This run uses the ASAP7 PDK with modified .lib files. The gates' delay, capacitance and power values were changed, so the results differ from those of the original ASAP7. The other PDK files (.lef, .gds, wire RC) are unchanged.

$ cat src/rtl/gon_tag_scheduler.sv
// gon_tag_scheduler
//   Drives the tag write side of the GON output path. It walks the active
//   PE sub-array (cfg_num_rows x cfg_num_cols) in row-major order for
//   cfg_num_passes sweeps. Each {row, col} tag is pushed into the tags FIFO,
//   and the FIFO full flag stalls the walk. The block then counts the data
//   words the consumer drains and pulses done once every issued tag has
//   produced a word.
//
// Ports
//   clk, reset            : clock, async active-high reset
//   start, abort          : job start (IDLE only), synchronous abort (any state)
//   cfg_num_rows/cols/
//   cfg_num_passes        : job geometry, latched on an accepted start
//   tags_full             : tags FIFO full (backpressure)
//   tags_wr_en            : tag write strobe (combinational)
//   row_tag, col_tag      : current tag (registered counters)
//   data_rd_en, data_empty: consumer read strobe / data FIFO empty (observed)
//   busy                  : high in ISSUE and DRAIN
//   done                  : one-cycle completion pulse
//   cfg_error             : one-cycle pulse on an illegal config
module gon_tag_scheduler #(
   parameter int ROW_TAG_WIDTH = 4,
   parameter int COL_TAG_WIDTH = 4,
   parameter int NUM_OF_ROWS   = 12,
   parameter int NUM_OF_COLS   = 14,
   parameter int PASS_WIDTH    = 16
) (
   input  logic                     clk,
   input  logic                     reset,
   input  logic                     start,
   input  logic                     abort,
   input  logic [ROW_TAG_WIDTH-1:0] cfg_num_rows,
   input  logic [COL_TAG_WIDTH-1:0] cfg_num_cols,
   input  logic [PASS_WIDTH-1:0]    cfg_num_passes,
   input  logic                     tags_full,
   output logic                     tags_wr_en,
   output logic [ROW_TAG_WIDTH-1:0] row_tag,
   output logic [COL_TAG_WIDTH-1:0] col_tag,
   input  logic                     data_rd_en,
   input  logic                     data_empty,
   output logic                     busy,
   output logic                     done,
   output logic                     cfg_error
);

   localparam int RW = ROW_TAG_WIDTH;
   localparam int CLW = COL_TAG_WIDTH;
   localparam int PW = PASS_WIDTH;
   // Word counters hold rows*cols*passes without overflow.
   localparam int CW = PW + RW + CLW;
   localparam logic [RW-1:0]  MAX_ROWS = RW'(NUM_OF_ROWS);
   localparam logic [CLW-1:0] MAX_COLS = CLW'(NUM_OF_COLS);

   typedef enum logic [1:0] {IDLE, ISSUE, DRAIN, DONE} state_t;

   state_t          state_q, state_d;
   logic [RW-1:0]   rows_q, rows_d, row_q, row_d;
   logic [CLW-1:0]  cols_q, cols_d, col_q, col_d;
   logic [PW-1:0]   passes_q, passes_d, pass_q, pass_d;
   logic [CW-1:0]   total_q, total_d;
   logic [CW-1:0]   issued_q, issued_d;
   logic [CW-1:0]   rcvd_q, rcvd_d;
   logic            busy_q, busy_d;
   logic            done_q, done_d;
   logic            cfg_error_q, cfg_error_d;

   logic            cfg_bad;
   logic            rd_hit;

   assign tags_wr_en = (state_q == ISSUE) & ~tags_full;
   assign row_tag    = row_q;
   assign col_tag    = col_q;
   assign busy       = busy_q;
   assign done       = done_q;
   assign cfg_error  = cfg_error_q;

   assign cfg_bad = (cfg_num_rows == '0) || (cfg_num_cols == '0) ||
                    (cfg_num_passes == '0) ||
                    (cfg_num_rows > MAX_ROWS) || (cfg_num_cols > MAX_COLS);

   // A read only counts while data is present; holding at total makes an
   // over-reading consumer saturate instead of wrapping.
   assign rd_hit = data_rd_en & ~data_empty & (rcvd_q != total_q);

   always_comb begin
      state_d     = state_q;
      rows_d      = rows_q;
      cols_d      = cols_q;
      passes_d    = passes_q;
      total_d     = total_q;
      row_d       = row_q;
      col_d       = col_q;
      pass_d      = pass_q;
      issued_d    = issued_q;
      rcvd_d      = rcvd_q;
      busy_d      = busy_q;
      done_d      = 1'b0;
      cfg_error_d = 1'b0;

      if (abort) begin
         state_d  = IDLE;
         row_d    = '0;
         col_d    = '0;
         pass_d   = '0;
         issued_d = '0;
         rcvd_d   = '0;
         busy_d   = 1'b0;
      end else begin
         unique case (state_q)
            IDLE: begin
               if (start) begin
                  rows_d   = cfg_num_rows;
                  cols_d   = cfg_num_cols;
                  passes_d = cfg_num_passes;
                  total_d  = CW'(cfg_num_rows) * CW'(cfg_num_cols) *
                             CW'(cfg_num_passes);
                  row_d    = '0;
                  col_d    = '0;
                  pass_d   = '0;
                  issued_d = '0;
                  rcvd_d   = '0;
                  if (cfg_bad) begin
                     cfg_error_d = 1'b1;
                  end else begin
                     state_d = ISSUE;
                     busy_d  = 1'b1;
                  end
               end
            end
            ISSUE: begin
               if (rd_hit) rcvd_d = rcvd_q + CW'(1);
               if (tags_wr_en) begin
                  issued_d = issued_q + CW'(1);
                  if (col_q == cols_q - CLW'(1)) begin
                     col_d = '0;
                     if (row_q == rows_q - RW'(1)) begin
                        row_d  = '0;
                        pass_d = pass_q + PW'(1);
                        if (pass_q == passes_q - PW'(1)) state_d = DRAIN;
                     end else begin
                        row_d = row_q + RW'(1);
                     end
                  end else begin
                     col_d = col_q + CLW'(1);
                  end
               end
            end
            DRAIN: begin
               if (rd_hit) rcvd_d = rcvd_q + CW'(1);
               // issued equals total once the walk has finished
               if (rcvd_q == issued_q) begin
                  state_d = DONE;
                  done_d  = 1'b1;
                  busy_d  = 1'b0;
               end
            end
            DONE: begin
               state_d = IDLE;
            end
            default: state_d = IDLE;
         endcase
      end
   end

   always_ff @(posedge clk or posedge reset) begin
      if (reset) begin
         state_q     <= IDLE;
         rows_q      <= '0;
         cols_q      <= '0;
         passes_q    <= '0;
         total_q     <= '0;
         row_q       <= '0;
         col_q       <= '0;
         pass_q      <= '0;
         issued_q    <= '0;
         rcvd_q      <= '0;
         busy_q      <= 1'b0;
         done_q      <= 1'b0;
         cfg_error_q <= 1'b0;
      end else begin
         state_q     <= state_d;
         rows_q      <= rows_d;
         cols_q      <= cols_d;
         passes_q    <= passes_d;
         total_q     <= total_d;
         row_q       <= row_d;
         col_q       <= col_d;
         pass_q      <= pass_d;
         issued_q    <= issued_d;
         rcvd_q      <= rcvd_d;
         busy_q      <= busy_d;
         done_q      <= done_d;
         cfg_error_q <= cfg_error_d;
      end
   end

endmodule

$ cat config.mk
export PLATFORM = asap7
export DESIGN_NAME = gon_tag_scheduler
export DESIGN_NICKNAME = d
export VERILOG_FILES = /design/src/rtl/gon_tag_scheduler.sv
export SDC_FILE = /design/constraint.sdc
export NUM_CORES = 1
export LEC_CHECK = 0
export BUFFER_PORTS_ARGS = -buffer_cell BUFx2_ASAP7_75t_R
export CAP_MARGIN = 20
export CORE_ASPECT_RATIO = 1.2
export CORE_MARGIN = 2
export CORE_UTILIZATION = 57
export CORNER = TC
export CTS_CLUSTER_DIAMETER = 10
export DETAILED_ROUTE_END_ITERATION = 8
export PLACE_DENSITY = 0.77
export RECOVER_POWER = 100
export SYNTH_ARGS = -nofsm -noshare
export SYNTH_HDL_FRONTEND = slang
export SYNTH_SLANG_ARGS = --single-unit
export TC_NLDM_LIB_FILES = /design/modified/asap7sc7p5t_AO_RVT_TT_nldm_211120.lib /design/modified/asap7sc7p5t_INVBUF_RVT_TT_nldm_220122.lib /design/modified/asap7sc7p5t_OA_RVT_TT_nldm_211120.lib /design/modified/asap7sc7p5t_SIMPLE_RVT_TT_nldm_211120.lib /design/modified/asap7sc7p5t_SEQ_RVT_TT_nldm_220123.lib
$ cat constraint.sdc
# times in ps, capacitances in fF
create_clock -name clk -period 1120 [get_ports clk]
set_input_delay 56 -clock clk [delete_from_list [all_inputs] [get_ports clk]]
set_output_delay 56 -clock clk [all_outputs]
set_load 2 [all_outputs]
$ cat asap7_excerpts/config.mk
# Excerpt of asap7/config.mk
# A value set with ?= is a default, which the design's own settings replace.
export DONT_USE_CELLS          = *x1p*_ASAP7* *xp*_ASAP7*
export DONT_USE_CELLS          += SDF* ICG*
export IO_PLACER_H             ?= M4
export IO_PLACER_V             ?= M5
export PLACE_DENSITY ?= 0.60
export MIN_ROUTING_LAYER       ?= M2
export MIN_CLK_ROUTING_LAYER   ?= M4
export MAX_ROUTING_LAYER       ?= M7
$ cat asap7_excerpts/tech.lef
# Excerpt of asap7/lef/asap7_tech_1x_201209.lef
LAYER M2
  TYPE ROUTING ;
  DIRECTION HORIZONTAL ;
  WIDTH 0.018 ;
  PITCH 0.045 0.036 ;
END M2
LAYER M3
  TYPE ROUTING ;
  DIRECTION VERTICAL ;
  PITCH 0.036 ;
  WIDTH 0.018 ;
END M3
LAYER M4
  TYPE ROUTING ;
  DIRECTION HORIZONTAL ;
  PITCH 0.048 ;
  WIDTH 0.024 ;
END M4
LAYER M5
  TYPE ROUTING ;
  DIRECTION VERTICAL ;
  PITCH 0.048 ;
  WIDTH 0.024 ;
END M5
LAYER M6
  TYPE ROUTING ;
  DIRECTION HORIZONTAL ;
  PITCH 0.064 ;
  WIDTH 0.032 ;
END M6
LAYER M7
  TYPE ROUTING ;
  DIRECTION VERTICAL ;
  PITCH 0.064 ;
  WIDTH 0.032 ;
  TYPE ROUTING ;
  DIRECTION VERTICAL ;
END M7
# Excerpt of asap7/lef/asap7sc7p5t_28_R_1x_220121a.lef
SITE asap7sc7p5t
  CLASS CORE ;
  SIZE 0.054 BY 0.270 ;
END asap7sc7p5t
$ cat asap7_excerpts/setRC.tcl
# Excerpt of asap7/setRC.tcl
# Resistance in kohm and capacitance in fF, per um of wire. Final timing uses extracted values instead.
set_layer_rc -layer M2 -resistance 4.62311E-02 -capacitance 1.84542E-01
set_layer_rc -layer M3 -resistance 3.63251E-02 -capacitance 1.53955E-01
set_layer_rc -layer M4 -resistance 2.03083E-02 -capacitance 1.89434E-01
set_layer_rc -layer M5 -resistance 1.93005E-02 -capacitance 1.71593E-01
set_layer_rc -layer M6 -resistance 1.18619E-02 -capacitance 1.76146E-01
set_layer_rc -layer M7 -resistance 1.25311E-02 -capacitance 1.47030E-01
set_wire_rc -signal -resistance 3.23151E-02 -capacitance 1.73323E-01
set_wire_rc -clock -resistance 5.13971E-02 -capacitance 1.44549E-01
$ cat asap7_excerpts/modified/cells.lib
/* modified .lib: these are not the original PDK's values */
/* An excerpt, not the whole library; the values are the modified ones that the flow read. It holds,
   for a selection of cell families, the type with the most instances after synthesis (run 1). Some
   cells of the worst setup path after synthesis (run 1) are included. Some of that path's arcs have
   their delay table, with only the index points near the path's slews and loads. Of an arc's
   conditions, only those that set its delay on the path are kept. Further tables are examples, with
   their first few index points only. All files have the units and conditions of the first. Other
   cells, attributes and tables are omitted. */
/* /design/modified/asap7sc7p5t_AO_RVT_TT_nldm_211120.lib (modified) */
library (asap7sc7p5t_AO_RVT_TT_nldm_211120) {
  delay_model : table_lookup;
  capacitive_load_unit (1,ff);
  leakage_power_unit : "1pW";
  time_unit : "1ps";
  voltage_unit : "1V";
  nom_voltage : 0.7;
  lu_table_template (delay_template_7x7_x1) {
    variable_1 : input_net_transition;
    variable_2 : total_output_net_capacitance;
  }
  cell (AO21x1_ASAP7_75t_R) {
    area : 0.08748;
    leakage_power () {
      value : 275.426;
    }
    pin (Y) {
      direction : output;
      function : "(A1 * A2) + (B)";
    }
    pin (A1) {
      direction : input;
      capacitance : 0.533784;
      rise_capacitance : 0.533784;
      fall_capacitance : 0.52558;
    }
    pin (A2) {
      direction : input;
      capacitance : 0.547219;
      rise_capacitance : 0.547219;
      fall_capacitance : 0.546826;
    }
    pin (B) {
      direction : input;
      capacitance : 0.547908;
      rise_capacitance : 0.54193;
      fall_capacitance : 0.547908;
    }
  }
  cell (AOI21x1_ASAP7_75t_R) {
    area : 0.11664;
    pin (Y) {
      direction : output;
      function : "(!A1 * !B) + (!A2 * !B)";
      timing () {
        related_pin : "B";
        timing_sense : negative_unate;
        timing_type : combinational;
        when : "(A1 * !A2)";
        cell_rise (delay_template_7x7_x1) {
          index_1 ("5, 10, 20");
          index_2 ("0.36, 0.72, 1.44, 2.88");
          values ( \
            "6.95357, 8.11812, 10.4041, 14.886", \
            "8.14071, 9.28574, 11.6132, 16.1253", \
            "10.3309, 11.7557, 14.1592, 18.6197" \
          );
        }
      }
    }
    pin (A1) {
      direction : input;
      capacitance : 1.06802;
      rise_capacitance : 1.05488;
      fall_capacitance : 1.06802;
    }
    pin (A2) {
      direction : input;
      capacitance : 0.924757;
      rise_capacitance : 0.924757;
      fall_capacitance : 0.923966;
    }
    pin (B) {
      direction : input;
      capacitance : 1.089;
      rise_capacitance : 1.089;
      fall_capacitance : 1.0871;
    }
  }
}
/* /design/modified/asap7sc7p5t_INVBUF_RVT_TT_nldm_220122.lib (modified) */
library (asap7sc7p5t_INVBUF_RVT_TT_nldm_211120) {
  lu_table_template (delay_template_7x7_x1) {
    variable_1 : input_net_transition;
    variable_2 : total_output_net_capacitance;
  }
  cell (BUFx2_ASAP7_75t_R) {
    area : 0.0729;
    leakage_power () {
      value : 252.388;
    }
    pin (Y) {
      direction : output;
      function : "A";
      timing () {
        related_pin : "A";
        timing_sense : positive_unate;
        timing_type : combinational;
        cell_rise (delay_template_7x7_x1) {
          index_1 ("5, 10, 20");
          index_2 ("5.76, 11.52, 23.04");
          values ( \
            "18.0482, 25.9202, 41.4616", \
            "19.299, 27.1241, 42.6484", \
            "21.4439, 29.2671, 44.8235" \
          );
        }
      }
    }
    pin (A) {
      direction : input;
      capacitance : 0.641135;
      rise_capacitance : 0.641135;
      fall_capacitance : 0.641076;
    }
  }
  cell (INVx1_ASAP7_75t_R) {
    area : 0.04374;
    leakage_power () {
      value : 79.8077;
    }
    pin (Y) {
      direction : output;
      function : "!A";
      timing () {
        related_pin : "A";
        timing_sense : negative_unate;
        timing_type : combinational;
        cell_fall (delay_template_7x7_x1) {
          index_1 ("40, 80");
          index_2 ("0.72, 1.44, 2.88, 5.76");
          values ( \
            "15.5247, 20.8524, 28.7623, 41.0073", \
            "20.3083, 27.7499, 38.84, 55.1567" \
          );
        }
      }
    }
    pin (A) {
      direction : input;
      capacitance : 0.588932;
      rise_capacitance : 0.588932;
      fall_capacitance : 0.588665;
    }
  }
}
/* /design/modified/asap7sc7p5t_OA_RVT_TT_nldm_211120.lib (modified) */
library (asap7sc7p5t_OA_RVT_TT_nldm_211120) {
  lu_table_template (delay_template_7x7_x1) {
    variable_1 : input_net_transition;
    variable_2 : total_output_net_capacitance;
  }
  cell (OA21x2_ASAP7_75t_R) {
    area : 0.10206;
    leakage_power () {
      value : 263.177;
    }
    pin (Y) {
      direction : output;
      function : "(A1 * B) + (A2 * B)";
      timing () {
        related_pin : "A2";
        timing_sense : positive_unate;
        timing_type : combinational;
        cell_fall (delay_template_7x7_x1) {
          index_1 ("5, 10");
          index_2 ("1.44, 2.88");
          values ( \
            "15.9122, 18.2259", \
            "16.8256, 19.1468" \
          );
        }
      }
    }
    pin (A1) {
      direction : input;
      capacitance : 0.482575;
      rise_capacitance : 0.476016;
      fall_capacitance : 0.482575;
    }
    pin (A2) {
      direction : input;
      capacitance : 0.508855;
      rise_capacitance : 0.508014;
      fall_capacitance : 0.508855;
    }
    pin (B) {
      direction : input;
      capacitance : 0.498209;
      rise_capacitance : 0.498209;
      fall_capacitance : 0.491647;
    }
  }
}
/* /design/modified/asap7sc7p5t_SIMPLE_RVT_TT_nldm_211120.lib (modified) */
library (asap7sc7p5t_SIMPLE_RVT_TT_nldm_211120) {
  lu_table_template (delay_template_7x7_x1) {
    variable_1 : input_net_transition;
    variable_2 : total_output_net_capacitance;
  }
  power_lut_template (power_template_7x7_x1) {
    variable_1 : input_transition_time;
    variable_2 : total_output_net_capacitance;
  }
  cell (AND2x2_ASAP7_75t_R) {
    area : 0.08748;
    leakage_power () {
      value : 251.64;
    }
    pin (Y) {
      direction : output;
      function : "(A * B)";
      timing () {
        related_pin : "A";
        timing_sense : positive_unate;
        timing_type : combinational;
        cell_rise (delay_template_7x7_x1) {
          index_1 ("20, 40, 80");
          index_2 ("1.44, 2.88");
          values ( \
            "21.7853, 25.1703", \
            "25.3881, 28.8297", \
            "30.5642, 34.1532" \
          );
        }
      }
    }
    pin (A) {
      direction : input;
      capacitance : 0.483326;
      rise_capacitance : 0.483326;
      fall_capacitance : 0.470103;
    }
    pin (B) {
      direction : input;
      capacitance : 0.526322;
      rise_capacitance : 0.526025;
      fall_capacitance : 0.526322;
    }
  }
  cell (FAx1_ASAP7_75t_R) {
    area : 0.20412;
    leakage_power () {
      value : 220.677;
    }
    pin (CON) {
      direction : output;
      function : "(!A * !B) + (!A * !CI) + (!B * !CI)";
      internal_power () {
        related_pin : "CI";
        when : "(!A * B)";
        rise_power (power_template_7x7_x1) {
          index_1 ("5, 10");
          index_2 ("0.72, 1.44");
          values ( \
            "0.225405, 0.22628", \
            "0.223811, 0.224581" \
          );
        }
      }
    }
    pin (SN) {
      direction : output;
      function : "(A * B * !CI) + (A * !B * CI) + (!A * B * CI) + (!A * !B * !CI)";
    }
    pin (A) {
      direction : input;
      capacitance : 2.00966;
      rise_capacitance : 2.00562;
      fall_capacitance : 2.00966;
    }
    pin (B) {
      direction : input;
      capacitance : 2.19638;
      rise_capacitance : 2.19545;
      fall_capacitance : 2.19638;
    }
    pin (CI) {
      direction : input;
      capacitance : 1.64391;
      rise_capacitance : 1.64153;
      fall_capacitance : 1.64391;
    }
  }
  cell (MAJx2_ASAP7_75t_R) {
    area : 0.13122;
    pin (Y) {
      direction : output;
      function : "(A * B) + (A * C) + (B * C)";
      timing () {
        related_pin : "B";
        timing_sense : positive_unate;
        timing_type : combinational;
        when : "(A * !C)";
        cell_fall (delay_template_7x7_x1) {
          index_1 ("40, 80");
          index_2 ("1.44, 2.88, 5.76");
          values ( \
            "44.7108, 48.7231, 55.3648", \
            "55.9273, 60.157, 67.0136" \
          );
        }
      }
    }
    pin (A) {
      direction : input;
      capacitance : 0.65738;
      rise_capacitance : 0.656979;
      fall_capacitance : 0.65738;
    }
    pin (B) {
      direction : input;
      capacitance : 1.24048;
      rise_capacitance : 1.23065;
      fall_capacitance : 1.24048;
    }
    pin (C) {
      direction : input;
      capacitance : 1.05491;
      rise_capacitance : 1.05491;
      fall_capacitance : 1.054;
    }
  }
  cell (NAND2x1_ASAP7_75t_R) {
    area : 0.08748;
    leakage_power () {
      value : 206.192;
    }
    pin (Y) {
      direction : output;
      function : "(!A) + (!B)";
      timing () {
        related_pin : "A";
        timing_sense : negative_unate;
        timing_type : combinational;
        cell_rise (delay_template_7x7_x1) {
          index_1 ("5, 10");
          index_2 ("0.72, 1.44");
          values ( \
            "9.13185, 11.7403", \
            "10.6414, 13.3355" \
          );
        }
      }
    }
    pin (A) {
      direction : input;
      capacitance : 0.960478;
      rise_capacitance : 0.960478;
      fall_capacitance : 0.925352;
    }
    pin (B) {
      direction : input;
      capacitance : 0.960621;
      rise_capacitance : 0.959178;
      fall_capacitance : 0.960621;
    }
  }
  cell (NOR2x1_ASAP7_75t_R) {
    area : 0.08748;
    leakage_power () {
      value : 122.274;
    }
    pin (Y) {
      direction : output;
      function : "(!A * !B)";
      timing () {
        related_pin : "A";
        timing_sense : negative_unate;
        timing_type : combinational;
        cell_rise (delay_template_7x7_x1) {
          index_1 ("5, 10, 20");
          index_2 ("0.72, 1.44");
          values ( \
            "6.7422, 8.78036", \
            "7.83449, 9.88874", \
            "9.56874, 11.8546" \
          );
        }
      }
    }
    pin (A) {
      direction : input;
      capacitance : 1.01137;
      rise_capacitance : 0.97338;
      fall_capacitance : 1.01137;
    }
    pin (B) {
      direction : input;
      capacitance : 1.02735;
      rise_capacitance : 1.02735;
      fall_capacitance : 1.02486;
    }
  }
  cell (OR3x1_ASAP7_75t_R) {
    area : 0.08748;
    leakage_power () {
      value : 111.629;
    }
    pin (Y) {
      direction : output;
      function : "(A) + (B) + (C)";
    }
    pin (A) {
      direction : input;
      capacitance : 0.67432;
      rise_capacitance : 0.67432;
      fall_capacitance : 0.67193;
    }
    pin (B) {
      direction : input;
      capacitance : 0.630491;
      rise_capacitance : 0.617587;
      fall_capacitance : 0.630491;
    }
    pin (C) {
      direction : input;
      capacitance : 0.630817;
      rise_capacitance : 0.616709;
      fall_capacitance : 0.630817;
    }
  }
  cell (OR5x1_ASAP7_75t_R) {
    area : 0.11664;
    pin (Y) {
      direction : output;
      function : "(A) + (B) + (C) + (D) + (E)";
      timing () {
        related_pin : "B";
        timing_sense : positive_unate;
        timing_type : combinational;
        cell_fall (delay_template_7x7_x1) {
          index_1 ("5, 10");
          index_2 ("0.72, 1.44, 2.88");
          values ( \
            "37.0679, 41.2227, 47.912", \
            "38.0377, 42.2172, 48.8782" \
          );
        }
      }
    }
    pin (A) {
      direction : input;
      capacitance : 0.588994;
      rise_capacitance : 0.588994;
      fall_capacitance : 0.587439;
    }
    pin (B) {
      direction : input;
      capacitance : 0.53542;
      rise_capacitance : 0.522298;
      fall_capacitance : 0.53542;
    }
    pin (C) {
      direction : input;
      capacitance : 0.533527;
      rise_capacitance : 0.520028;
      fall_capacitance : 0.533527;
    }
    pin (D) {
      direction : input;
      capacitance : 0.534245;
      rise_capacitance : 0.521027;
      fall_capacitance : 0.534245;
    }
    pin (E) {
      direction : input;
      capacitance : 0.576776;
      rise_capacitance : 0.5626;
      fall_capacitance : 0.576776;
    }
  }
  cell (TIEHIx1_ASAP7_75t_R) {
    area : 0.04374;
    leakage_power () {
      value : 1.06974;
    }
    pin (H) {
      direction : output;
      function : "1";
    }
  }
  cell (XNOR2x2_ASAP7_75t_R) {
    area : 0.16038;
    leakage_power () {
      value : 491.997;
    }
    pin (Y) {
      direction : output;
      function : "(A * B) + (!A * !B)";
      timing () {
        related_pin : "A";
        timing_sense : negative_unate;
        timing_type : combinational;
        when : "!B";
        cell_fall (delay_template_7x7_x1) {
          index_1 ("10, 20");
          index_2 ("1.44, 2.88, 5.76");
          values ( \
            "28.3465, 31.2513, 35.989", \
            "30.8314, 33.7239, 38.4662" \
          );
        }
      }
      internal_power () {
        related_pin : "B";
        when : "!A";
        rise_power (power_template_7x7_x1) {
          index_1 ("5, 10");
          index_2 ("1.44, 2.88");
          values ( \
            "0.749227, 0.761219", \
            "0.74317, 0.754665" \
          );
        }
      }
    }
    pin (A) {
      direction : input;
      capacitance : 0.914296;
      rise_capacitance : 0.910289;
      fall_capacitance : 0.914296;
    }
    pin (B) {
      direction : input;
      capacitance : 0.883927;
      rise_capacitance : 0.883927;
      fall_capacitance : 0.785624;
    }
  }
}
/* /design/modified/asap7sc7p5t_SEQ_RVT_TT_nldm_220123.lib (modified) */
library (asap7sc7p5t_SEQ_RVT_TT_nldm_220123) {
  lu_table_template (delay_template_7x7) {
    variable_1 : input_net_transition;
    variable_2 : total_output_net_capacitance;
  }
  power_lut_template (passive_power_template_7x1) {
    variable_1 : input_transition_time;
  }
  cell (DFFASRHQNx1_ASAP7_75t_R) {
    area : 0.37908;
    leakage_power () {
      value : 418.405;
    }
    pin (QN) {
      direction : output;
      function : "IQN";
      timing () {
        related_pin : "CLK";
        timing_sense : non_unate;
        timing_type : rising_edge;
        cell_rise (delay_template_7x7) {
          index_1 ("5, 10");
          index_2 ("0.72, 1.44, 2.88");
          values ( \
            "49.2346, 54.2137, 62.4015", \
            "50.8903, 55.8678, 64.0612" \
          );
        }
      }
    }
    pin (CLK) {
      direction : input;
      capacitance : 0.592511;
      rise_capacitance : 0.592511;
      fall_capacitance : 0.590203;
      internal_power () {
        when : "(!D * !RESETN * !SETN * !QN)";
        rise_power (passive_power_template_7x1) {
          index_1 ("5, 10");
          values ( \
            "0.248323, 0.24562" \
          );
        }
      }
    }
    pin (D) {
      direction : input;
      capacitance : 0.718949;
      rise_capacitance : 0.718949;
      fall_capacitance : 0.715206;
    }
    pin (RESETN) {
      direction : input;
      capacitance : 0.946931;
      rise_capacitance : 0.946931;
      fall_capacitance : 0.943775;
    }
    pin (SETN) {
      direction : input;
      capacitance : 1.3817;
      rise_capacitance : 1.37887;
      fall_capacitance : 1.3817;
    }
    ff (IQN,IQNN) {
      clear : "!SETN";
      clocked_on : "CLK";
      next_state : "!D";
      preset : "!RESETN";
    }
  }
}
Results with the modified .lib:
---- Cells and area after synthesis (run 1), for the excerpt's cell types ----
instances and area
  cell type                      count  area (sq um)
  INVx1                          186    8.136
  AND2x2                         155    13.559
  DFFASRHQNx1                    125    47.385
  XNOR2x2                        94     15.076
  FAx1                           86     17.554
  NAND2x1                        82     7.173
  OA21x2                         60     6.124
  BUFx2                          45     3.280
  AO21x1                         42     3.674
  OR3x1                          42     3.674
  NOR2x1                         37     3.237
  MAJx2                          22     2.887
  AOI21x1                        15     1.750
  OR5x1                          7      0.816
  TIEHIx1                        1      0.044
  types not in the excerpt (23)  301    35.371
  all cells                      1300   169.740

---- Slew, load and delay along the worst setup path after synthesis (run 1) ----
No wires, ideal clock.
launch
  path kind ............................... input port to flip-flop
  input arrival ........................... 56.0 ps
arc by arc
  cell type          timing arc  edge in and out  input slew (ps)  load (fF)  cell delay (ps)
  BUFx2              A->Y        rise->rise       0.0              6.17       17.4
  AND2x2             A->Y        rise->rise       20.9             1.57       22.2
  XNOR2x2            A->Y        rise->fall       11.7             0.79       27.5
  XNOR2x2            B->Y        fall->rise       7.8              2.20       24.6
  FAx1               B->CON      rise->fall       12.7             4.55       45.9
  FAx1               CON->SN     fall->rise       78.1             1.26       39.0
  INVx1              A->Y        rise->fall       56.4             2.14       28.1
  FAx1               CI->CON     fall->rise       31.6             2.53       47.2
  INVx1              A->Y        rise->fall       73.9             0.66       19.0
  MAJx2              A->Y        fall->fall       22.4             1.91       36.9
  AO222x2            C1->Y       fall->fall       15.9             0.91       32.2
  XOR2x2             B->Y        fall->rise       10.9             1.42       27.6
  [... 13 more ...]  -           -                -                -          -
  MAJx2              B->Y        fall->fall       48.3             1.05       45.9
  MAJx2              C->Y        fall->fall       13.7             1.35       33.7
  OA21x2             A1->Y       fall->fall       15.4             1.76       18.3
  OR5x1              B->Y        fall->fall       8.3              0.87       38.6
  AO221x1            B1->Y       fall->fall       15.9             1.45       26.3
  AO21x1             A1->Y       fall->fall       14.1             1.56       20.5
  OA21x2             B->Y        fall->fall       12.1             1.35       12.9
  OA22x2             B1->Y       fall->fall       7.4              1.09       17.3
  AOI21x1            B->Y        fall->rise       8.8              1.05       10.1
  MAJx2              C->Y        rise->rise       14.1             0.88       27.3
  XNOR2x2            B->Y        rise->fall       12.0             0.51       27.0
  OA21x2             A2->Y       fall->fall       7.1              0.72       15.1
at the end point
  arrival time ............................ 1124.0 ps
  required time ........................... 1112.7 ps
  path slack .............................. -11.4 ps

Results with the modified .lib:
==> results of run 1 <==
## routing by layer
| layer | vias to the layer above | GRT usage | wire length, um |
|---|---|---|---|
| M2 | 6432 | 0.201 | 1150 |
| M4 | 49 | 0.0129 | 240 |
| M3 | 563 | 0.167 | 1560 |
| M6 | 0 | 0 | 0 |
| M1 | 4203 | - | - |
| M5 | 0 | 0.0178 | 58 |
| M7 | - | 0 | 0 |
## worst max-delay path: cells and delay by family
family,cells,cell delay [ps]
and+or+nand+nor,3,98
buffers and inverters,6,153
adders and majority gates,11,483
xor gates and xnor gates,6,182
AOI/OAI and AO/OA,7,125
## state kept, by name (all words and copies together), names as in the netlist, 2 cells and up
signal    cells
col_tag       4
cols_q        4
issued_q     24
pass_q       16
passes_q     16
rcvd_q       24
row_tag       4
rows_q        4
state_q       2
total_q      24
## area by class of cell
cell class / count / area share
multi-input cells: 941 / 0.600
clock buffers: 23 / 0.0238
inverters: 187 / 0.0444
tie cells: 125 / 0.0296
flip-flops and latches: 125 / 0.257
repair buffers: 53 / 0.0213
well taps: 138 / 0.0218
clock inverters: 7 / 0.00269
## power by group
part           internal (mW)  switching [mW]
Sequential             0.137          0.0381
Combinational          0.440           0.298
Clock                 0.0785          0.0624
## path summary, 6_finish.rpt
path | end | from | cells after the start
worst max-delay path | total_q[22]$_DFFE_PP0P_ | cfg_num_cols[3] | 33
worst min-delay path | cols_q[3]$_DFFE_PP0P_ | cfg_num_cols[3] | 2
worst max register to register | issued_q[23]$_DFFE_PP0P_ | state_q[1]$_DFFE_PP0P_ | 12
worst min register to register | busy$_DFFE_PP0P_ | busy$_DFFE_PP0P_ | 1
max in group asynchronous | total_q[18]$_DFFE_PP0P_ | reset | 3
min in group asynchronous | col_tag[2]$_DFFE_PP0P_ | reset | 2
## synthesized netlist by cell type (all sizes together) (7+ instances only)
| master | n |
|---|---|
| AND2 | 155 |
| AND3 | 75 |
| AND4 | 20 |
| AO21 | 42 |
| AOI21 | 15 |
| BUF | 46 |
| DFFASRHQN | 125 |
| FA | 86 |
| INV | 187 |
| MAJ | 22 |
| NAND2 | 82 |
| NOR2 | 37 |
| OA21 | 60 |
| OA211 | 10 |
| OAI21 | 22 |
| OR2 | 35 |
| OR3 | 42 |
| OR4 | 29 |
| OR5 | 7 |
| XNOR2 | 94 |
| XOR2 | 64 |
## stage by stage
stage                     instance area, um^2  utilization  hold slack, ps
after global placement                    180        0.617            50.5
after global routing                      185        0.633            11.9
after CTS                                 185        0.633            14.5
final                                     185        0.633            15.7
after floorplan                           175            -            48.5
after detailed placement                  180        0.617            50.0
## cells in the final DEF, fill, tap and decap left out, drive strengths merged
master,count
AND2,155
AND3,75
AND4,20
AND5,6
AO21,42
AO211,2
AO22,6
AO221,4
AO222,2
AO31,1
AO32,3
AOI21,15
AOI211,3
AOI22,2
BUF,76
DFFASRHQN,125
FA,86
INV,194
MAJ,22
NAND2,82
NAND3,2
NOR2,37
NOR3,1
OA21,60
OA211,10
OA22,4
OA222,2
OAI21,22
OAI22,6
OR2,35
OR3,42
OR4,29
OR5,7
TIEHI,125
XNOR2,94
XOR2,64
## logic make-up after synthesis
| kind of cell | count (synthesis) | share of synthesized area |
|---|---|---|
| AOI/OAI and AO/OA | 184 | 0.122 |
| xor gates and xnor gates | 158 | 0.149 |
| adders and majority gates | 108 | 0.120 |
| buffers and inverters | 233 | 0.0683 |
| DFF | 125 | 0.279 |
| other | 1 | 0.000258 |
| and+or+nand+nor | 491 | 0.261 |
==> qor.yml, run 1 <==
synth_top_area_cell: "DFFASRHQNx1"
cts_sinks: 125
grt_pass1_vias: 10604
hold_path.class: "in2reg"
ff2ff_setup_slack_ps: 576
tightest_slew_ps: 532
cp.required_ps: 1167
viasPerCell: 7.03
wirelength_mm: 3.01
path_class: "in2reg"
fin_crit_sh: 0.943
vdd_ir_drop_max_v: 0.00289
yosysSeqAreaShare: 0.279
placed_cells: 1569
clkTransAtPathRegs_ps: 10
async_reset_ff_frac: 1.00
start_kind: "primary input"
cap_violations: 1
io_buffers: 42
synth_top_cell_area_share: 0.279
leakage_nw: 228
power_mw: 1.05
die-height_um: 22.9
place_ws_ps: 8.08
first_iter_violations: 321
drive_gt1_frac: 0.366
nets: 1567
hold_buffers: 0
cts_buffers: 17
setup_slack_ps: 63.9
fin_cells: 1599
areaGrowthSynthToFinish_pct: 8.76
die_area_um2: 452
finClkSkew_ps: 6.18
cpMostUsedCell: "FAx1"
finalSetupViolCount: 0
vias: 11247
finalCriticalPeriod_ps: 1056
wire_per_inst_um: 1.88
max_freq_mhz: 947
ant_nets: 0
dieWidth_um: 19.8
violations: "capacitance limit, slew limit"
hpwl_mm: 2.39
start_util: 0.582
h-tree-depth: 4
core-area_um2: 292
rsz0062_at_grt: "false"
clk_latency_ps: 61
syn_area_um2: 170
grt.total_usage: 0.0820
status: "complete, but fails checks"
root_buffer: "BUFx4"
cts_resized: 0
fp-row-count: 69
endpoint_kind: "flip-flop"
syn_area_per_cell_um2: 0.131
cts_tree: "built"
cp_slowest_stage_delay_ps: 79
regArea_um2: 47.4
hold_viol_final: 0
grt_pass1_wl_mm: 5.07
synth_warnings: 1
finalSetupTns_ps: 0
fillCellCount: 1544
io_pins: 43
dr.pass1.iters: 4
power_density_nw_per_um2: 5710
drc: 0
clock_path_buffers: 2
synth_seq_cells: 125
grt_overflow: 0
slew_viol_final: 95
synthTopCellsByArea: "DFFASRHQNx1 (28%), FAx1 (10%), XNOR2x2 (8.9%)"
synth_ff_type: "DFFASRHQNx1"
multi_input_area_um2: 111
gp_congestion: 0.567
grt_start_max_net_pins: 84
slew_headroom: -0.662
postCtsSetupRepairBufs: 0
critPathMaxFanout: 17
ys_types: 38
crit_slowest_cell: "FAx1"
syn_inst: 1300
insertedDiodeCount: 0
cp_data_arrival_time_ps: 1104
Power figures use the tool's default switching activity.
==> run 2, diff against run 1 <==
--- a/config.mk
+++ b/config.mk
@@ -9,12 +9,13 @@
 export CAP_MARGIN = 20
 export CORE_ASPECT_RATIO = 1.2
 export CORE_MARGIN = 2
-export CORE_UTILIZATION = 57
+export CORE_UTILIZATION = 55
 export CORNER = TC
 export CTS_CLUSTER_DIAMETER = 10
 export DETAILED_ROUTE_END_ITERATION = 8
-export PLACE_DENSITY = 0.77
+export PLACE_DENSITY = 0.75
 export RECOVER_POWER = 100
+export SETUP_SLACK_MARGIN = 50.0
 export SYNTH_ARGS = -nofsm -noshare
 export SYNTH_HDL_FRONTEND = slang
 export SYNTH_SLANG_ARGS = --single-unit
Results with the modified .lib:
==> run 2 against run 1 <==
  * Largest cell class unchanged
  * Setup slack better by 16 ps
  * Total power up 2.1%
  * Clock skew down 1.9 ps
  * The flow still finishes with violations (capacitance limit, slew limit)
  * Clock power rose by 13%
==> qor.yml, run 2 (same netlist as run 1, synthesis figures left out) <==
grt_start_max_net_pins: 86  # was 84
clock_path_buffers: 2  # unchanged
wire_per_inst_um: 1.88  # about the same
cts_buffers: 17  # unchanged
hold_viol_final: 0  # unchanged
cap_violations: 1  # unchanged
finalCriticalPeriod_ps: 1040  # was 1056 ps
vdd_ir_drop_max_v: 0.00310  # was 0.00289 V
cpMostUsedCell: "FAx1"  # unchanged
critPathMaxFanout: 17  # unchanged
crit_slowest_cell: "FAx1"  # unchanged
finalSetupTns_ps: 0  # unchanged
final_cell_mix: "INVx1 (189), AND2x2 (153), DFFASRHQNx1 (125), TIEHIx1 (125), XNOR2x2 (94)"  # was INVx1 (187), AND2x2 (155), DFFASRHQNx1 (125), TIEHIx1 (125), XNOR2x2 (94)
reg_top3: "issued_q: 24 flops, rcvd_q: 24 flops, total_q: 24 flops"  # unchanged
core-area_um2: 302  # was 292 um^2
tightest_slew_ps: 514  # was 532 ps
root_buffer: "BUFx4"  # unchanged
power_density_nw_per_um2: 5770  # was 5710 nW/um^2
status: "complete, but fails checks"  # unchanged
cts_tree: "built"  # unchanged
die_area_um2: 466  # was 452 um^2
grt_pass1_wl_mm: 5.03  # was 5.07 mm
finClkSkew_ps: 4.33  # was 6.18 ps
hold_path.class: "in2reg"  # unchanged
fin_crit_sh: 0.928  # was 0.943
clk_latency_ps: 60  # was 61 ps
path_class: "in2reg"  # unchanged
wirelength_mm: 3.02  # was 3.01 mm
start_util: 0.562  # was 0.582
place_ws_ps: 7.24  # was 8.08 ps
cp_data_arrival_time_ps: 1088  # was 1104 ps
areaGrowthSynthToFinish_pct: 9.82  # was 8.76%
max_freq_mhz: 962  # was 947 MHz
cp_slowest_stage_delay_ps: 77  # was 79 ps
fp-row-count: 70  # was 69
grt.total_usage: 0.0797  # was 0.0820
violations: "capacitance limit, slew limit"  # unchanged
viasPerCell: 6.97  # was 7.03
leakage_nw: 232  # was 228 nW
rsz0062_at_grt: "false"  # unchanged
slew_headroom: -0.608  # was -0.662
dr.pass1.iters: 4  # unchanged
cts_sinks: 125  # unchanged
cp.required_ps: 1168  # was 1167 ps
hold_buffers: 0  # unchanged
h-tree-depth: 4  # unchanged
endpoint_kind: "flip-flop"  # unchanged
io_pins: 43  # unchanged
insertedDiodeCount: 0  # unchanged
first_iter_violations: 355  # was 321
gp_congestion: 0.564  # was 0.567
ant_nets: 0  # unchanged
hpwl_mm: 2.39  # about the same
start_kind: "primary input"  # unchanged
drive_gt1_frac: 0.367  # was 0.366
io_buffers: 42  # unchanged
grt_pass1_vias: 10367  # was 10604
drc: 0  # unchanged
finalSetupViolCount: 0  # unchanged
clkTransAtPathRegs_ps: 11  # was 10 ps
slew_viol_final: 42  # was 95
die-height_um: 23.2  # was 22.9 um
final_common_cell: "INVx1"  # unchanged
dieWidth_um: 20.0  # was 19.8 um
grt_overflow: 0  # unchanged
setup_slack_ps: 80.4  # was 63.9 ps
nets: 1572  # was 1567
fillCellCount: 1562  # was 1544
timing.hold.ws_ps: 16.9  # was 15.7 ps
vias: 11200  # was 11247
## run 2: critical path: cells and delay by family
kind,cells,cell delay (ps)
fa+ha+maj,13,534
buf+inv,7,147
xor+xnor,5,152
compound gates,3,46
simple gates,5,146
## run 2: final cells by class
class,instances,area (um^2),share of cell area
repair buffers,58,4.36,0.0234
tie cells,125,5.47,0.0293
flip-flops and latches,125,47.4,0.254
well taps,140,4.08,0.0219
inverters,187,8.19,0.0440
clock buffers,22,4.91,0.0264
multi-input cells,941,111,0.595
clock inverters,10,1.17,0.00626
## run 2: what timing repair did
item	in CTS	in global routing
setup endpoints to repair	0	2
setup buffers	0	6
resized for setup	0	0
## run 2: final timing paths
| path | start | endpoint | slack, ps | depth (start not counted) |
|---|---|---|---|---|
| worst max-delay path | cfg_num_cols[3] | total_q[23]$_DFFE_PP0P_ | 80 | 33 |
| worst min-delay path | cfg_num_cols[3] | cols_q[3]$_DFFE_PP0P_ | 17 | 2 |
| worst max register to register | state_q[1]$_DFFE_PP0P_ | issued_q[23]$_DFFE_PP0P_ | 580 | 12 |
| worst min register to register | busy$_DFFE_PP0P_ | busy$_DFFE_PP0P_ | 51 | 1 |
| max in group asynchronous | reset | total_q[23]$_DFFE_PP0P_ | 722 | 3 |
| min in group asynchronous | reset | col_tag[2]$_DFFE_PP0P_ | 129 | 2 |
## run 2: through the flow
stage               area [um^2]  power, mW  utilization  instances
floorplan                   176      0.861            -       1424
global placement            180      0.907        0.596       1570
detailed placement          180      0.913        0.596       1570
CTS                         186       1.07        0.616       1602
global route                186       1.12        0.617       1608
finish                      186       1.08        0.617       1608
## run 2: report_power, final
group / switching (mW) / total, mW / internal, mW
combinational: 0.297 / 0.743 / 0.446
sequential: 0.0379 / 0.175 / 0.137
clock: 0.0664 / 0.159 / 0.0925
## run 2: layer usage
metal,routed length [um],up-vias,global-route usage,share of wire
M7,0,-,0,0
M6,0,0,0,0
M5,58,0,0.0165,0.019
M4,262,40,0.0175,0.087
M3,1530,521,0.161,0.51
M2,1170,6426,0.192,0.39
M1,-,4213,-,-
==> run 3, diff against run 2 <==
--- a/config.mk
+++ b/config.mk
@@ -9,11 +9,12 @@
 export CAP_MARGIN = 20
 export CORE_ASPECT_RATIO = 1.2
 export CORE_MARGIN = 2
-export CORE_UTILIZATION = 55
+export CORE_UTILIZATION = 57
 export CORNER = TC
+export CTS_BUF_LIST = BUFx16f_ASAP7_75t_R
 export CTS_CLUSTER_DIAMETER = 10
 export DETAILED_ROUTE_END_ITERATION = 8
-export PLACE_DENSITY = 0.75
+export PLACE_DENSITY = 0.77
 export RECOVER_POWER = 100
 export SETUP_SLACK_MARGIN = 50.0
 export SYNTH_ARGS = -nofsm -noshare
Results with the modified .lib:
==> run 3 against run 2 <==
  * The run still ends with capacitance limit, slew limit unresolved
  * Combinational power grew 0.7%
  * Die area shrank 2.9%
  * Hold slack better by 16 ps
  * Clock power rose by 21%
  * First-iteration DRC count rose by 20%
  * Final area increased by 0.57%
  * Total power is 3.6% higher
==> qor.yml, run 3 (same netlist as run 1, synthesis figures left out) <==
max_freq_mhz: 963  # was 962 MHz
slew_headroom: -0.677  # was -0.608
h-tree-depth: 4  # unchanged
wire_per_inst_um: 1.89  # was 1.88 um
post-route-util: 0.643  # was 0.617
die-height_um: 22.9  # was 23.2 um
io_pins: 43  # unchanged
core-area_um2: 292  # was 302 um^2
whs_endpoint: "cols_q[3]$_DFFE_PP0P_"  # unchanged
cts_buffers: 17  # unchanged
dieWidth_um: 19.8  # was 20.0 um
finalCriticalPeriod_ps: 1038  # was 1040 ps
grt_start_max_net_pins: 83  # was 86
ff2ff_setup_slack_ps: 574  # was 580 ps
viasPerCell: 7.06  # was 6.97
grt_pass1_wl_mm: 5.06  # was 5.03 mm
gp_congestion: 0.566  # was 0.564
die_area_um2: 452  # was 466 um^2
grt_overflow: 0  # unchanged
clk_latency_ps: 45  # was 60 ps
reg2reg_from: "state_q[1]$_DFFE_PP0P_"  # unchanged
start_util: 0.582  # was 0.562
insertedDiodeCount: 0  # unchanged
areaGrowthSynthToFinish_pct: 10.4  # was 9.82%
crit_buf_inv: 8  # was 7
ant_nets: 0  # unchanged
fin_crit_sh: 0.927  # was 0.928
start_kind: "primary input"  # unchanged
reg2reg_depth: 12  # unchanged
hold_start: "cfg_num_cols[3]"  # unchanged
clkTransAtPathRegs_ps: 8  # was 11 ps
clock_path_buffers: 2  # unchanged
critPathLaunch: "cfg_num_cols[2]"  # was cfg_num_cols[3]
nets: 1574  # was 1572
crit_slowest_cell: "FAx1"  # unchanged
hpwl_mm: 2.39  # about the same
cp.required_ps: 1152  # was 1168 ps
slew_viol_final: 45  # was 42
drc: 0  # unchanged
tightest_slew_ps: 537  # was 514 ps
leakage_nw: 237  # was 232 nW
hold_buffers: 0  # unchanged
placed_cells: 1568  # was 1570
cap_violations: 1  # unchanged
final_cell_mix: "INVx1 (186), AND2x2 (154), DFFASRHQNx1 (125), TIEHIx1 (125), XNOR2x2 (94)"  # was INVx1 (189), AND2x2 (153), DFFASRHQNx1 (125), TIEHIx1 (125), XNOR2x2 (94)
endpoint_kind: "flip-flop"  # unchanged
drive_gt1_frac: 0.370  # was 0.367
power_density_nw_per_um2: 5950  # was 5770 nW/um^2
hold_depth: 2  # unchanged
fin_cells: 1608  # unchanged
grt.total_usage: 0.0824  # was 0.0797
use_m3: 0.170  # was 0.161
reg_top3: "issued_q: 24 flops, rcvd_q: 24 flops, total_q: 24 flops"  # unchanged
top_usage_layer: "M2"  # unchanged
io_buffers: 42  # unchanged
violations: "capacitance limit, slew limit"  # unchanged
dr.pass1.iters: 4  # unchanged
cp_data_arrival_time_ps: 1070  # was 1088 ps
rsz0062_at_grt: "true"  # was false
place_ws_ps: 3.85  # was 7.24 ps
path_class: "in2reg"  # unchanged
status: "complete, but fails checks"  # unchanged
grt.m4_usage: 0.0155  # was 0.0175
cts_sinks: 125  # unchanged
cpMostUsedCell: "FAx1"  # unchanged
first_iter_violations: 425  # was 355
vdd_ir_drop_max_v: 0.00293  # was 0.00310 V
cts_tree: "built"  # unchanged
wirelength_mm: 3.04  # was 3.02 mm
finalSetupTns_ps: 0  # unchanged
final_common_cell: "INVx1"  # unchanged
cp_slowest_stage_delay_ps: 112  # was 77 ps
root_buffer: "BUFx16f"  # was BUFx4
finClkSkew_ps: 7.52  # was 4.33 ps
cp_top_family: "adder cells"  # unchanged
fp-row-count: 69  # was 70
critPathMaxFanout: 19  # was 17
cts_resized: 0  # unchanged
finalSetupViolCount: 0  # unchanged
setup_slack_ps: 82.0  # was 80.4 ps
grt_util_m2: 0.199  # was 0.192
grt_pass1_vias: 10508  # was 10367
r2r_end: "issued_q[23]$_DFFE_PP0P_"  # unchanged
hold_viol_final: 0  # unchanged
hold_path.class: "in2reg"  # unchanged
vias: 11346  # was 11200
## run 3: changes by cell type in the layout (fill, tap and decap cells not counted), sizes merged
cell     delta
CKINVDC     -2
INV         +5
BUF         -1
## run 3: metrics by stage
step / total power [mW] / hold WS, ps / instance area [um^2]
floorplan: 0.861 / 48.5 / 176
global placement: 0.907 / 50.0 / 180
detailed placement: 0.914 / 50.8 / 180
CTS: 1.11 / 26.7 / 187
global route: 1.15 / 31.4 / 187
finish: 1.11 / 33.1 / 187
## run 3: routing by layer
layer	up-vias	wire length, um	share of wire
M3	572	1580	0.52
M1	4217	-	-
M7	-	0	0
M6	0	0	0
M5	0	48	0.016
M2	6506	1150	0.38
M4	51	251	0.083
## run 3: layout make-up
cell class | count | area (um^2)
Clock buffer | 19 | 6.09
Clock inverter | 13 | 0.977
Fill cell | 1520 | 104
Inverter | 187 | 8.19
Multi-Input combinational cell | 941 | 111
Sequential cell | 125 | 47.4
Tap cell | 138 | 4.02
Tie cell | 125 | 5.47
Timing Repair Buffer | 60 | 4.55
## run 3: worst reg2reg max path: stages (launching register included)
cell         delay [ps]
DFFASRHQNx1          78
INVx1                34
AO21x1               31
AO21x1               35
OR3x1                44
OR4x1                47
OR4x1                49
OR4x1                46
OR3x1                40
OR3x1                40
OR3x1                35
XOR2x2               29
AND2x2               18
## run 3: worst max path at each step
stage,slack [ps],depth (start not counted),end
6_report,82,33,total_q[22]$_DFFE_PP0P_
5_1_grt,26,30,total_q[23]$_DFFE_PP0P_
4_1_cts,56,31,total_q[23]$_DFFE_PP0P_
3_5_place_dp,4,33,total_q[22]$_DFFE_PP0P_
3_3_place_gp,12,33,total_q[22]$_DFFE_PP0P_
2_1_floorplan,32,34,total_q[22]$_DFFE_PP0P_
## run 3: repair_timing
item,CTS,global route
endpoints found under the setup margin,2,3
cloned,0,0
pin swaps,2,8
setup buffers,1,7
## run 3: report_power, final
part	internal, mW	leakage, nW	switching, mW
Sequential	0.137	28.9	0.0379
Clock	0.116	19.6	0.0757
Combinational	0.447	188	0.300
Total	0.700	237	0.414
